===== src/rtl/logic_unit_arbiter.sv =====
// Round-robin arbiter sharing one logic_unit among NUM_REQ requesters.
// One operation in flight; operands and result are registered.

module logic_unit #(
  parameter int DATA_WIDTH = 8
) (
  input  logic [DATA_WIDTH-1:0] a,
  input  logic [DATA_WIDTH-1:0] b,
  input  logic [2:0]            op,
  output logic [DATA_WIDTH-1:0] y
);

  always_comb begin
    y = '0;
    case (op)
      3'd0:    y = a & b;
      3'd1:    y = a | b;
      3'd2:    y = a ^ b;
      3'd3:    y = ~a;
      3'd4:    y = ~(a & b);
      3'd5:    y = ~(a | b);
      3'd6:    y = ~(a ^ b);
      default: y = '0;
    endcase
  end

endmodule

module logic_unit_arbiter #(
  parameter int DATA_WIDTH = 8,
  parameter int NUM_REQ    = 4
) (
  input  logic                          clk,
  input  logic                          rst_n,
  input  logic [NUM_REQ-1:0]            req_valid,
  output logic [NUM_REQ-1:0]            req_ready,
  input  logic [NUM_REQ*DATA_WIDTH-1:0] req_a,
  input  logic [NUM_REQ*DATA_WIDTH-1:0] req_b,
  input  logic [NUM_REQ*3-1:0]          req_op,
  output logic [NUM_REQ-1:0]            rsp_valid,
  input  logic [NUM_REQ-1:0]            rsp_ready,
  output logic [DATA_WIDTH-1:0]         rsp_data,
  output logic                          rsp_err,
  output logic                          busy
);

  localparam int PW = (NUM_REQ > 1) ? $clog2(NUM_REQ) : 1;

  typedef enum logic [1:0] {
    IDLE = 2'd0,
    EXEC = 2'd1,
    RESP = 2'd2
  } state_t;

  state_t                state, state_next;
  logic [PW-1:0]         rr_ptr;
  logic [PW-1:0]         grant;
  logic [PW-1:0]         ptr_next;
  logic [DATA_WIDTH-1:0] op_a;
  logic [DATA_WIDTH-1:0] op_b;
  logic [2:0]            op_code;
  logic [DATA_WIDTH-1:0] unit_y;

  logic                  win_found;
  logic [PW-1:0]         win_idx;
  logic [DATA_WIDTH-1:0] win_a;
  logic [DATA_WIDTH-1:0] win_b;
  logic [2:0]            win_op;

  logic_unit #(
    .DATA_WIDTH(DATA_WIDTH)
  ) u_logic_unit (
    .a  (op_a),
    .b  (op_b),
    .op (op_code),
    .y  (unit_y)
  );

  // Search from rr_ptr upward with wrap; the first valid requester wins.
  always_comb begin
    int unsigned idx;
    logic [PW-1:0] idx_w;
    win_found = 1'b0;
    win_idx   = '0;
    idx       = 0;
    idx_w     = '0;
    for (int unsigned k = 0; k < NUM_REQ; k++) begin
      idx   = (int'(rr_ptr) + k) % NUM_REQ;
      idx_w = PW'(idx);
      if (!win_found && req_valid[idx_w]) begin
        win_found = 1'b1;
        win_idx   = idx_w;
      end
    end
  end

  assign win_a  = req_a[win_idx*DATA_WIDTH +: DATA_WIDTH];
  assign win_b  = req_b[win_idx*DATA_WIDTH +: DATA_WIDTH];
  assign win_op = req_op[win_idx*3 +: 3];

  assign ptr_next = (grant == PW'(NUM_REQ - 1)) ? '0 : grant + 1'b1;

  always_comb begin
    state_next = state;
    case (state)
      IDLE:    if (win_found) state_next = EXEC;
      EXEC:    state_next = RESP;
      RESP:    if (rsp_ready[grant]) state_next = IDLE;
      default: state_next = IDLE;
    endcase
  end

  always_comb begin
    req_ready = '0;
    rsp_valid = '0;
    if (state == IDLE && win_found && rst_n) req_ready[win_idx] = 1'b1;
    if (state == RESP) rsp_valid[grant] = 1'b1;
  end

  assign busy = (state != IDLE);

  always_ff @(posedge clk or negedge rst_n) begin
    if (!rst_n) begin
      state    <= IDLE;
      rr_ptr   <= '0;
      grant    <= '0;
      op_a     <= '0;
      op_b     <= '0;
      op_code  <= '0;
      rsp_data <= '0;
      rsp_err  <= 1'b0;
    end else begin
      state <= state_next;
      case (state)
        IDLE: begin
          if (win_found) begin
            grant   <= win_idx;
            op_a    <= win_a;
            op_b    <= win_b;
            op_code <= win_op;
          end
        end
        EXEC: begin
          rsp_data <= (op_code == 3'b111) ? '0 : unit_y;
          rsp_err  <= (op_code == 3'b111);
        end
        RESP: begin
          if (rsp_ready[grant]) rr_ptr <= ptr_next;
        end
        default: ;
      endcase
    end
  end

endmodule

===== config.mk =====
export PLATFORM = ihp-sg13g2
export DESIGN_NAME = logic_unit_arbiter
export DESIGN_NICKNAME = d
export VERILOG_FILES = /design/src/rtl/logic_unit_arbiter.sv
export SDC_FILE = /design/constraint.sdc
export NUM_CORES = 1
export LEC_CHECK = 0
export BUFFER_PORTS_ARGS = -buffer_cell sg13g2_buf_2
export CAP_MARGIN = 20
export CORE_MARGIN = 20
export CORE_UTILIZATION = 50
export CTS_CLUSTER_SIZE = 8
export DETAILED_ROUTE_END_ITERATION = 12
export PLACE_DENSITY = 0.78
export REMOVE_ABC_BUFFERS = 1
export SLEW_MARGIN = 20
export SYNTH_ARGS = -nofsm -noshare
export SYNTH_HDL_FRONTEND = slang
export SYNTH_SLANG_ARGS = --single-unit

===== constraint.sdc =====
create_clock -name clk -period 1.4 [get_ports clk]
set_input_delay 0.28 -clock clk [delete_from_list [all_inputs] [get_ports clk]]
set_output_delay 0.28 -clock clk [all_outputs]
set_load 0.01 [all_outputs]

==> implementation parameters, run 1 <==
Parameter                              Value

Outcome
  Outcome ... finished clean

Timing
  RSZ-0062 raised after global routing ... false
  Share of the clock period used by the worst path ... between 90% and 100%
  Number of hold-slack violations in the final timing report ... 0
  Post-route worst hold slack ... around 270 ps
  Number of max-fanout violations in the final report ... 0
  Highest achievable clock rate ... between 700 and 800 MHz
  Worst slew slack as a fraction of its limit ... between 90% and 100%
  Clock period minus final worst setup slack ... around 1300 ps
  Transition time at the pin with the least slew margin ... 237 ps
  Final slew viol count ... 0
  Setup clock skew after layout ... approximately 8 ps
  Count of final setup violators ... 0

Clocking
  Max H-tree Level ... 3
  Number of buffers created by CTS ... 9
  TritonCTS clock tree ... done
  Number of clock sinks ... 34
  Clock tree buffer depth ... 2
  Clock latency on the worst-skew pair ... 220 ps
  Clock transition time at the flip-flop clock pins of the worst setup and hold paths ... about 40 ps
  Clock root buffer ... buf_4

GRT
  Initial antenna violation count ... 0
  Total routing resource utilization after global routing ... between 8 and 9%
  Overflow left after global routing ... 0
  Wire length of the first global-routing pass ... between 20000 and 25000 um
  Via count of the first global-routing pass ... 3177
  Pin count of the biggest net entering global routing ... 9

Die
  Core Region ... ~10000 um^2
  Initial core utilization ... around 52%
  Area of the die ... 20300 um^2
  Tapcell count ... 0
  Site Rows ... 26
  I/O pins ... approximately 100
  Die X-Extent ... 142 um
  Chip height ... 142 um

Worst setup path
  Worst setup path class ... reg2out
  R2R depth ... 9
  Required time at the endpoint of the critical path ... 1120 ps
  Endpoint kind of the worst setup timing path ... output pin
  Reg-to-reg endpoint ... op_b[3]$_DFFE_PN0P_
  Type of element launching the critical path ... register
  Worst reg2reg startpoint ... rr_ptr[1]$_DFFE_PN0P_
  Largest driver fanout on the critical path ... 6
  Reg2Reg Setup Slack ... about 100 ps
  Worst EP arrival ... 1050 ps
  Launch point of the worst path ... rr_ptr[1]$_DFFE_PN0P_

Drt
  Number of nets with antenna violations after detailed routing ... 0
  Length of the first detailed-routing pass in iterations ... 4
  DRT Wirelength ... 13300 um
  Wire length on Metal2 ... roughly 7000 um
  Metal4 layer wire length in the routed design ... 409 um
  Routed vias ... 3153
  DRC violation total after the first TritonRoute iteration ... between 200 and 250
  DR vias/cell ... 5.98
  Post-detailed-route DRC marker count ... 0
  Total length of routed Metal3 wires ... approximately 5700 um
  Wire length per cell after detailed routing ... roughly 25 um

Yosys
  Most frequent cell after synthesis ... a21oi_1
  Top-area cell type share of the netlist area ... about a third
  Summed instance area of the synthesized netlist ... between 5000 and 6000 um^2
  Warning count from the yosys run ... 1
  Dominant cell type by area after synthesis ... dfrbpq_1
  Sequential element share of the synthesized area ... 31.8%
  Post-synthesis sequential element count ... 34
  Number of cells produced by synthesis ... roughly 390
  Synthesized area per cell ... between 10 and 15 um^2
  Most area-consuming cells after synthesis ... dfrbpq_1 (32%), a21oi_1 (12%), nor2_1 (7.9%)
  Post-synthesis cell type count ... 27
  Top flip-flop cell by instance count after synthesis ... dfrbpq_1
  Commonest cells in the synthesized netlist ... a21oi_1 (67), nor2_1 (57), dfrbpq_1 (34)

Pwr
  Internal Power ... between 3 and 4 mW
  Pwr Density ... ~880 nW/um^2
  Largest vdd supply drop ... ~9.4 mV
  Switch Pwr ... slightly above 2 mW
  Switching part of the total power ... about 37%
  Portion of total power attributed to the clock network ... between 8 and 9%
  Part of the power in combinational logic ... 51.3%
  Static leakage ... around 260 nW
  Final total power ... between 5 and 6 mW
  Reg power frac ... 40.0%

Placed design
  Detail Placement HPWL ... 11000 um
  Dpl cell area ... 6240 um^2
  Placer's final routability congestion estimate ... 0.551
  Count of buffers from port buffering ... between 100 and 150

Cells and area
  Layout Area Growth over Synthesis ... 22.9%
  Utilization after layout ... approximately 64%
  Summed area of non-filler cells in the final layout ... 6440 um^2
  Antenna cells ... 0
  Final net count ... ~610
  Fraction of final layout cells with drive strength greater than 1 ... between 20% and 30%

Flow run
  Max-Cap Viols ... 0

Worst hold path
  Min-delay worst type ... in2async
-- flip-flops by register name (all words and copies together), names as in the netlist --
name and flops:
state 2, rr_ptr 2, rsp_err 1, op_a 8, rsp_data 8, grant 2
op_code 3, op_b 8
-- worst max-delay path by stage --
| stage | end | slack [ps] | cells past startpoint |
|---|---|---|---|
| floorplan | op_a[2]$_DFFE_PN0P_ | -590 | 5 |
| global placement | op_a[5]$_DFFE_PN0P_ | 7 | 7 |
| detailed placement | op_b[5]$_DFFE_PN0P_ | -40 | 7 |
| CTS | req_ready[1] | 9 | 6 |
| global route | req_ready[2] | 2 | 6 |
| finish | req_ready[1] | 70 | 6 |
-- cells by family (layout without fill, tap and decap cells) --
family,Yosys count,count (layout),synth area share (%)
xor+xnor,15,15,4.16
flops,34,34,31.8
compound gates,126,126,24.6
simple gates,154,154,23.9
buf+inv,38,177,7.93
mux,21,21,7.66
-- metal layers --
| metal | part of all wire, % | GRT usage (%) | vias up |
|---|---|---|---|
| Metal5 | 0 | 0 | - |
| Metal1 | - | - | 1639 |
| Metal2 | 54 | 23.6 | 1428 |
| Metal3 | 43 | 13.5 | 86 |
| Metal4 | 3.1 | 0 | 0 |
-- worst max-delay path, stage by stage (launching register included) --
cell and delay, ps:
dfrbpq_2 220, buf_8 90, a21o_1 100, a221oi_1 120, buf_2 110, nor2b_1 100
buf_2 100
-- area by class of cell --
class	count	area, um^2
inverters	8	45.4
multi-input cells	316	3160
repair buffers	154	1400
flip-flops and latches	34	1670
clock buffers	9	131
fillers	556	3570
clock inverters	6	32.7
-- power by group through the flow --
| stage | combinational (mW) | sequential, mW | clock (mW) |
|---|---|---|---|
| 6_report | 2.91 | 2.27 | 0.495 |
| 3_5_place_dp | 2.86 | 2.27 | 0 |
| 5_1_grt | 3.19 | 2.31 | 0.538 |
| 3_3_place_gp | 2.74 | 2.25 | 0 |
| 4_1_cts | 2.88 | 2.26 | 0.504 |
| 2_1_floorplan | 1.85 | 2.28 | 0 |
-- layout by cell type (no fill, tap or decap) --
cell type and instances:
nand3_1 9, nor2b_2 1, a21oi_1 67, xnor2_1 14, a21o_1 22, buf_2 111
mux4_1 1, nor2_1 57, nor2b_1 19, nand2b_1 16, nand2_1 31, inv_2 1
a221oi_1 12, dfrbpq_2 1, nor4_1 2, dfrbpq_1 33, nand2_2 1, o21ai_1 25
inv_1 13, xor2_1 1, or2_2 2, nand3b_1 1, mux2_1 20, and2_1 1
nor3_1 3, buf_1 37, buf_8 4, buf_4 11, or2_1 11
-- metrics by stage --
step	TNS [ps]	cells	worst slack, ps
2_1_floorplan	-11780	358	-586
3_3_place_gp	0	511	6.94
3_5_place_dp	-287	511	-43.3
4_1_cts	0	527	8.79
5_1_grt	0	527	2.29
6_report	0	527	70.1
-- repair_timing --
action                                  4_1_cts  5_1_grt
endpoints found under the setup margin        1       10
hold buffers                                  0        0
cloned                                        0        0
setup buffers                                 1        0
gates resized for setup                       1        3
(Power assumes the default switching activity.)
==> run 2: changes to the inputs <==
--- a/config.mk
+++ b/config.mk
@@ -5,6 +5,7 @@
 export SDC_FILE = /design/constraint.sdc
 export NUM_CORES = 1
 export LEC_CHECK = 0
+export ABC_AREA = 1
 export BUFFER_PORTS_ARGS = -buffer_cell sg13g2_buf_2
 export CAP_MARGIN = 20
 export CORE_MARGIN = 20
==> run 2 against run 1 <==
Against the previous run:
- the run now ends with negative setup slack unresolved
- clock skew barely moved
- maximum frequency down 24%
- worst hold slack improved by 5.8 ps
- die area down 0.92%
- worst setup slack got worse by 420 ps
- synthesized area fell by 1.3%
- utilization grew 8.9 points
- routed wire length up 12%
- first-iteration DRC count is 5.6% lower
- critical path type unchanged
- critical endpoint is now req_ready[3]
==> implementation parameters, run 2 <==
Parameter                              Value

Outcome
  Outcome ... complete, but fails checks
  Failing checks ... negative setup slack

Timing
  Clock period minus final worst setup slack ... 1750 ps (+418 ps)
  Worst-case setup margin in the final layout ... -348 ps (-418 ps)
  Transition time at the pin with the least slew margin ... 379 ps (+141 ps)
  RSZ-0062 raised after global routing ... true
  Share of the clock period used by the worst path ... 125% (+30 points)
  Final slew viol count ... 0 (unchanged)
  Worst slew slack as a fraction of its limit ... 84.9% (-5.6 points)
  Number of hold-slack violations in the final timing report ... 0 (unchanged)
  Setup clock skew after layout ... 8.04 ps (+0.0303 ps)
  Highest achievable clock rate ... 572 MHz (-24%)
  Count of final setup violators ... 23 (+23)
  Number of max-fanout violations in the final report ... 0 (unchanged)

GRT
  Pin count of the biggest net entering global routing ... 9 (unchanged)
  Wire length of the first global-routing pass ... 22000 um (+8.4%)
  Overflow left after global routing ... 0 (unchanged)
  Via count of the first global-routing pass ... 3540 (+11%)
  Total routing resource utilization after global routing ... 9.73% (+0.76 points)
  Initial antenna violation count ... 0 (unchanged)

Clocking
  Clock root buffer ... buf_4
  Number of buffers created by CTS ... 9 (unchanged)
  TritonCTS clock tree ... done
  Number of clock sinks ... 34 (unchanged)
  Max H-tree Level ... 3 (unchanged)
  Clock transition time at the flip-flop clock pins of the worst setup and hold paths ... 40 ps (about the same)
  Clock tree buffer depth ... 2 (unchanged)
  Clock latency on the worst-skew pair ... 220 ps (about the same)

Drt
  Routed vias ... 3624 (+15%)
  Wire length per cell after detailed routing ... 23.5 um (-7.3%)
  Post-detailed-route DRC marker count ... 0 (unchanged)
  DRC violation total after the first TritonRoute iteration ... 201 (-5.6%)
  DR vias/cell ... 5.71 (-4.6%)
  Number of nets with antenna violations after detailed routing ... 0 (unchanged)
  Total length of routed Metal3 wires ... 6130 um (+7.0%)
  Length of the first detailed-routing pass in iterations ... 5 (+1)
  DRT Wirelength ... 14900 um (+12%)
  Metal4 layer wire length in the routed design ... 844 um (+110%)
  Wire length on Metal2 ... 7940 um (+10%)
  Uppermost metal layer occupied by signal nets ... Metal4

Cells and area
  Regs by FF count ... op_a: 8 flops, op_b: 8 flops, rsp_data: 8 flops
  Summed area of non-filler cells in the final layout ... 7290 um^2 (+13%)
  Commonest cells after routing, fill and taps aside ... buf_2 (117), nand3_1 (63), nand2_1 (56)
  Layout Area Growth over Synthesis ... 40.9%
  Leading cell type in the layout, fill and taps excluded ... buf_2
  Utilization after layout ... 73.2% (+8.9 points)
  Fraction of final layout cells with drive strength greater than 1 ... 32.9% (+7.9 points)
  Antenna cells ... 0 (unchanged)
  Final net count ... 717 (+18%)

Worst setup path
  Launch point of the worst path ... rr_ptr[0]$_DFFE_PN0P_
  Type of element launching the critical path ... register
  Worst EP arrival ... 1470 ps (+420 ps)
  Worst reg2reg startpoint ... rr_ptr[0]$_DFFE_PN0P_
  Endpoint kind of the worst setup timing path ... output pin
  Required time at the endpoint of the critical path ... 1120 ps (about the same)
  Largest driver fanout on the critical path ... 8 (+2)
  Worst setup path class ... reg2out

Placed design
  Count of buffers from port buffering ... 103 (unchanged)
  Dpl cell area ... 6430 um^2 (+3.1%)
  Placer's final routability congestion estimate ... 0.599 (+8.7%)
  Detail Placement HPWL ... 11000 um (+0.39%)

Yosys
  Number of cells produced by synthesis ... 450 (+16%)
  Synthesized area per cell ... 11.5 um^2 (-15%)
  Most area-consuming cells after synthesis ... dfrbpq_1 (32%), nand2_1 (12%), nand3_1 (11%)
  Commonest cells in the synthesized netlist ... nand2_1 (86), nand3_1 (63), nor2_1 (62)
  Post-synthesis cell type count ... 24 (-11%)
  Post-synthesis sequential element count ... 34 (unchanged)
  Top-area cell type share of the netlist area ... 32.2% (+0.42 points)
  Sequential element share of the synthesized area ... 32.2% (+0.42 points)
  Top flip-flop cell by instance count after synthesis ... dfrbpq_1
  Most frequent cell after synthesis ... nand2_1
  Summed instance area of the synthesized netlist ... 5170 um^2 (-1.3%)
  Dominant cell type by area after synthesis ... dfrbpq_1
  Warning count from the yosys run ... 1 (unchanged)

Flow run
  Max-Cap Viols ... 0 (unchanged)

Die
  Core Region ... 9950 um^2 (-0.47%)
  Area of the die ... 20100 um^2 (-0.92%)
  Die X-Extent ... 142 um (-0.46%)
  I/O pins ... 104 (unchanged)
  Site Rows ... 26 (unchanged)
  Chip height ... 142 um (-0.46%)
  Initial core utilization ... 52.0% (-0.43 points)
  Tapcell count ... 0 (unchanged)

Worst hold path
  Min-delay worst type ... in2async
## run 2: cell types whose count changed in the layout (fill, tap and decap cells not counted), sizes merged, moves of 8 or more
| cell | delta |
|---|---|
| a21o | -17 |
| a21oi | -33 |
| a221oi | -12 |
| a22oi | +13 |
| buf | +40 |
| inv | +38 |
| mux2 | -20 |
| nand2 | +56 |
| nand2b | -13 |
| nand3 | +54 |
| nor2 | +8 |
| o21ai | -8 |
| or2 | -13 |
| xnor2 | -12 |
## run 2: logic make-up after synthesis
kind of cell	Yosys count	synth area share [%]
AOI/OAI and AO/OA	69	12.9
xor gates and xnor gates	6	1.68
buffers and inverters	70	10.3
DFF	34	32.2
and+or+nand+nor	271	42.9
## run 2: final timing paths
kind                                           end  slack [ps]  cells past startpoint
min in group clk           rsp_data[2]$_DFFE_PN0P_         290                      2
setup / recovery                      req_ready[3]        -350                     11
hold / removal                 op_a[0]$_DFFE_PN0P_         280                      1
hold reg to reg            rsp_data[2]$_DFFE_PN0P_         290                      2
setup reg to reg               op_b[1]$_DFFE_PN0P_        -300                     16
max in group asynchronous      op_b[4]$_DFFE_PN0P_         670                      3
## run 2: stage by stage
| step | hold WS (ps) | setup WS [ps] | setup TNS, ps | cells |
|---|---|---|---|---|
| after floorplan | 291 | -1150 | -24900 | 426 |
| after global placement | 275 | -144 | -2690 | 600 |
| after detailed placement | 277 | -184 | -3580 | 600 |
| after CTS | 275 | -254 | -4890 | 635 |
| after global routing | 263 | -450 | -8270 | 635 |
| final | 279 | -348 | -5970 | 635 |
## run 2: cell type report
| class | count | area [um^2] |
|---|---|---|
| fillers | 482 | 2670 |
| inverters | 46 | 258 |
| multi-input cells | 346 | 3180 |
| clock buffers | 9 | 131 |
| clock inverters | 6 | 32.7 |
| flip-flops and latches | 34 | 1670 |
| repair buffers | 194 | 2010 |
## run 2: what timing repair did
item / in CTS / in global routing
endpoints found under the hold margin: 0 / 0
gates resized for setup: 51 / 44
pin swaps: 15 / 17
hold buffers: 0 / 0
endpoints found under the setup margin: 25 / 26
setup buffers: 31 / 11
## run 2: critical path, cell delays in order, from the launching register on
cell and delay (ps):
dfrbpq_2 230, buf_8 110, nand2_1 40, nand2_2 80, buf_1 100, nor2_2 60
nand3_1 140, nand3_1 110, buf_4 140, nand2_2 70, nor3_2 70, buf_2 100
## run 2: routing by layer
layer,up-vias,track usage [%]
Metal1,1868,-
Metal2,1621,25.8
Metal3,135,14.5
Metal4,0,0.118
Metal5,-,0
Power of run 2 is left out: the tool's default activity adds up to more than one toggle a clock period on the data nets, which glitch-free logic cannot reach.
==> run 3: changes to the inputs <==
--- a/config.mk
+++ b/config.mk
@@ -9,10 +9,10 @@
 export BUFFER_PORTS_ARGS = -buffer_cell sg13g2_buf_2
 export CAP_MARGIN = 20
 export CORE_MARGIN = 20
-export CORE_UTILIZATION = 50
+export CORE_UTILIZATION = 45
 export CTS_CLUSTER_SIZE = 8
 export DETAILED_ROUTE_END_ITERATION = 12
-export PLACE_DENSITY = 0.78
+export PLACE_DENSITY = 0.71
 export REMOVE_ABC_BUFFERS = 1
 export SLEW_MARGIN = 20
 export SYNTH_ARGS = -nofsm -noshare
==> run 3 against run 2 <==
Against the previous run:
- cell area shrank 0.55%
- worst setup slack lost 40 ps
- routed wire length shrank 0.87%
- die area grew 7.9%
- final cell count shrank 0.31%
- register-to-register slack lost 40 ps
- global-route usage shrank 0.76 points
- critical path type unchanged
- critical endpoint unchanged
- clock-buffer cell count is the same
- first-iteration DRC count grew 22%
- critical path depth shrank 1
- sequential cell count is the same
- non-clock buffer count shrank 2
- the run still ends with negative setup slack unresolved
==> implementation parameters, run 3 (same netlist as run 2, synthesis figures left out) <==
Parameter                              Value

Worst setup path
  Worst setup path class ... reg2out
  Critical path's slowest cell ... dfrbpq_2
  Endpoint kind of the worst setup timing path ... output pin
  Max incr delay on CP ... 250 ps (+20 ps)
  Critical path buffer and inverter count ... 3 (-1)
  Cell type with the highest occurrence count on the critical path ... buf_2
  Largest driver fanout on the critical path ... 5 (-3)
  Required time at the endpoint of the critical path ... 1120 ps (about the same)
  Type of element launching the critical path ... register
  Top cell family by delay on the critical path ... simple AND/OR/NAND/NOR gates
  Cells along the critical path ... buf_2 > xnor2_1 > nor2_2 > nor2_2 > nand3_1 > nand3_1 > buf_2 > nand2_2 > nor3_2 > buf_2
  Worst EP arrival ... 1510 ps (+40 ps)

Cells and area
  Leading cell type in the layout, fill and taps excluded ... buf_2
  Fraction of final layout cells with drive strength greater than 1 ... 33.2% (+0.26 points)
  Non-Filler Instances ... 633 (-0.31%)
  Final net count ... 715 (-0.28%)
  Layout Area Growth over Synthesis ... 40.2%
  Commonest cells after routing, fill and taps aside ... buf_2 (116), nand3_1 (63), nand2_1 (58)
  Antenna cells ... 0 (unchanged)
  Regs by FF count ... op_a: 8 flops, op_b: 8 flops, rsp_data: 8 flops

Drt
  DR vias/cell ... 5.69 (-0.24%)
  Number of nets with antenna violations after detailed routing ... 0 (unchanged)
  Wire length on Metal2 ... 7790 um (-1.8%)
  Wire length per cell after detailed routing ... 23.3 um (-0.56%)
  Post-detailed-route DRC marker count ... 0 (unchanged)
  Routed vias ... 3604 (-0.55%)
  DRC violation total after the first TritonRoute iteration ... 246 (+22%)
  DRT Wirelength ... 14800 um (-0.87%)
  Total length of routed Metal3 wires ... 6150 um (+0.36%)
  Length of the first detailed-routing pass in iterations ... 4 (-1)
  Metal4 layer wire length in the routed design ... 829 um (-1.8%)

Timing
  Share of the clock period used by the worst path ... 128% (+2.9 points)
  Number of max-fanout violations in the final report ... 0 (unchanged)
  Worst slew slack as a fraction of its limit ... 90.2% (+5.3 points)
  Setup clock skew after layout ... 14.5 ps (+6.41 ps)
  Transition time at the pin with the least slew margin ... 246 ps (-133 ps)
  Final slew viol count ... 0 (unchanged)
  Worst-case setup margin in the final layout ... -388 ps (-40.3 ps)
  Number of hold-slack violations in the final timing report ... 0 (unchanged)
  Count of final setup violators ... 23 (unchanged)
  Clock period minus final worst setup slack ... 1790 ps (+40.3 ps)
  RSZ-0062 raised after global routing ... true
  Highest achievable clock rate ... 559 MHz (-2.3%)

Placed design
  Count of buffers from port buffering ... 103 (unchanged)
  Number of placed instances, taps included ... 603 (+0.50%)
  Placer's final routability congestion estimate ... 0.583 (-2.6%)
  Detail Placement HPWL ... 11600 um (+4.9%)

Clocking
  Number of buffers created by CTS ... 9 (unchanged)
  Number of clock sinks ... 34 (unchanged)
  Clock latency on the worst-skew pair ... 230 ps (about the same)
  Clock transition time at the flip-flop clock pins of the worst setup and hold paths ... 50 ps (about the same)
  Hold-fix buffers at CTS ... 0 (unchanged)
  TritonCTS clock tree ... done
  Clock root buffer ... buf_4
  Clock tree buffer depth ... 2 (unchanged)
  Max H-tree Level ... 3 (unchanged)

Die
  I/O pins ... 104 (unchanged)
  Core Region ... 10900 um^2 (+9.3%)
  Area of the die ... 21700 um^2 (+7.9%)
  Tapcell count ... 0 (unchanged)
  Chip height ... 147 um (+3.9%)
  Site Rows ... 27 (+3.8%)
  Die X-Extent ... 147 um (+3.9%)
  Initial core utilization ... 47.5% (-4.4 points)

Outcome
  Failing checks ... negative setup slack
  Outcome ... complete, but fails checks

GRT
  Via count of the first global-routing pass ... 3473 (-1.9%)
  Wire length of the first global-routing pass ... 22100 um (+0.42%)
  Pin count of the biggest net entering global routing ... 9 (unchanged)
  Total routing resource utilization after global routing ... 8.97% (-0.76 points)
  Overflow left after global routing ... 0 (unchanged)
  Initial antenna violation count ... 0 (unchanged)

Worst hold path
  Min-delay worst type ... in2async

Flow run
  Max-Cap Viols ... 0 (unchanged)
[run 3: final cells by class]
| type | instances | area (um^2) |
|---|---|---|
| inverter | 46 | 256 |
| clock buffer | 9 | 131 |
| multi-input combinational | 346 | 3210 |
| clock inverter | 6 | 32.7 |
| sequential | 34 | 1670 |
| timing repair buffer | 192 | 1950 |
| fill | 602 | 3630 |
[run 3: repair_timing]
item	4_1_cts	5_1_grt
resized for setup	28	57
pin swaps	11	26
setup endpoints to repair	25	25
setup buffers	27	11
[run 3: metal layers]
| layer | global-route usage, % | share of wire (%) |
|---|---|---|
| Metal2 | 23.2 | 53 |
| Metal3 | 13.8 | 42 |
| Metal4 | 0.0428 | 5.6 |
| Metal5 | 0 | 0.041 |
[run 3: through the flow]
step	hold slack [ps]	TNS (ps)	util (%)	setup WS [ps]	area, um^2
floorplan	291	-24900	-	-1150	4890
global placement	275	-2940	60.1	-168	6530
detailed placement	281	-3780	60.1	-205	6530
CTS	275	-3450	64.1	-259	6980
global route	269	-8950	66.6	-481	7250
finish	282	-6670	66.6	-388	7250
[run 3: worst paths after layout]
check                                     endpoint  cells after the start  slack, ps               startpoint
max                                   req_ready[3]                     10       -390    rr_ptr[0]$_DFFE_PN0P_
min                        rsp_data[3]$_DFFE_PN0P_                      1        280                    rst_n
max reg2reg                 op_code[0]$_DFFE_PN0P_                     15       -340    rr_ptr[0]$_DFFE_PN0P_
min reg2reg                rsp_data[2]$_DFFE_PN0P_                      2        290  rsp_data[2]$_DFFE_PN0P_
max in group asynchronous     grant[0]$_DFFE_PN0P_                      3        550                    rst_n
min in group clk           rsp_data[2]$_DFFE_PN0P_                      2        290  rsp_data[2]$_DFFE_PN0P_
[run 3: worst reg2reg max path: stages, from the launching register on]
cell	delay (ps)
dfrbpq_2	250
buf_2	100
xnor2_1	140
nor2_2	80
nor2_2	90
buf_1	90
nand2_2	40
nand3_1	50
nand2_2	130
buf_8	120
nor2_2	140
buf_8	130
nand2_2	50
nand3_1	60
nor2b_2	50
nor2_1	80
Power of run 3 is left out for the same reason.
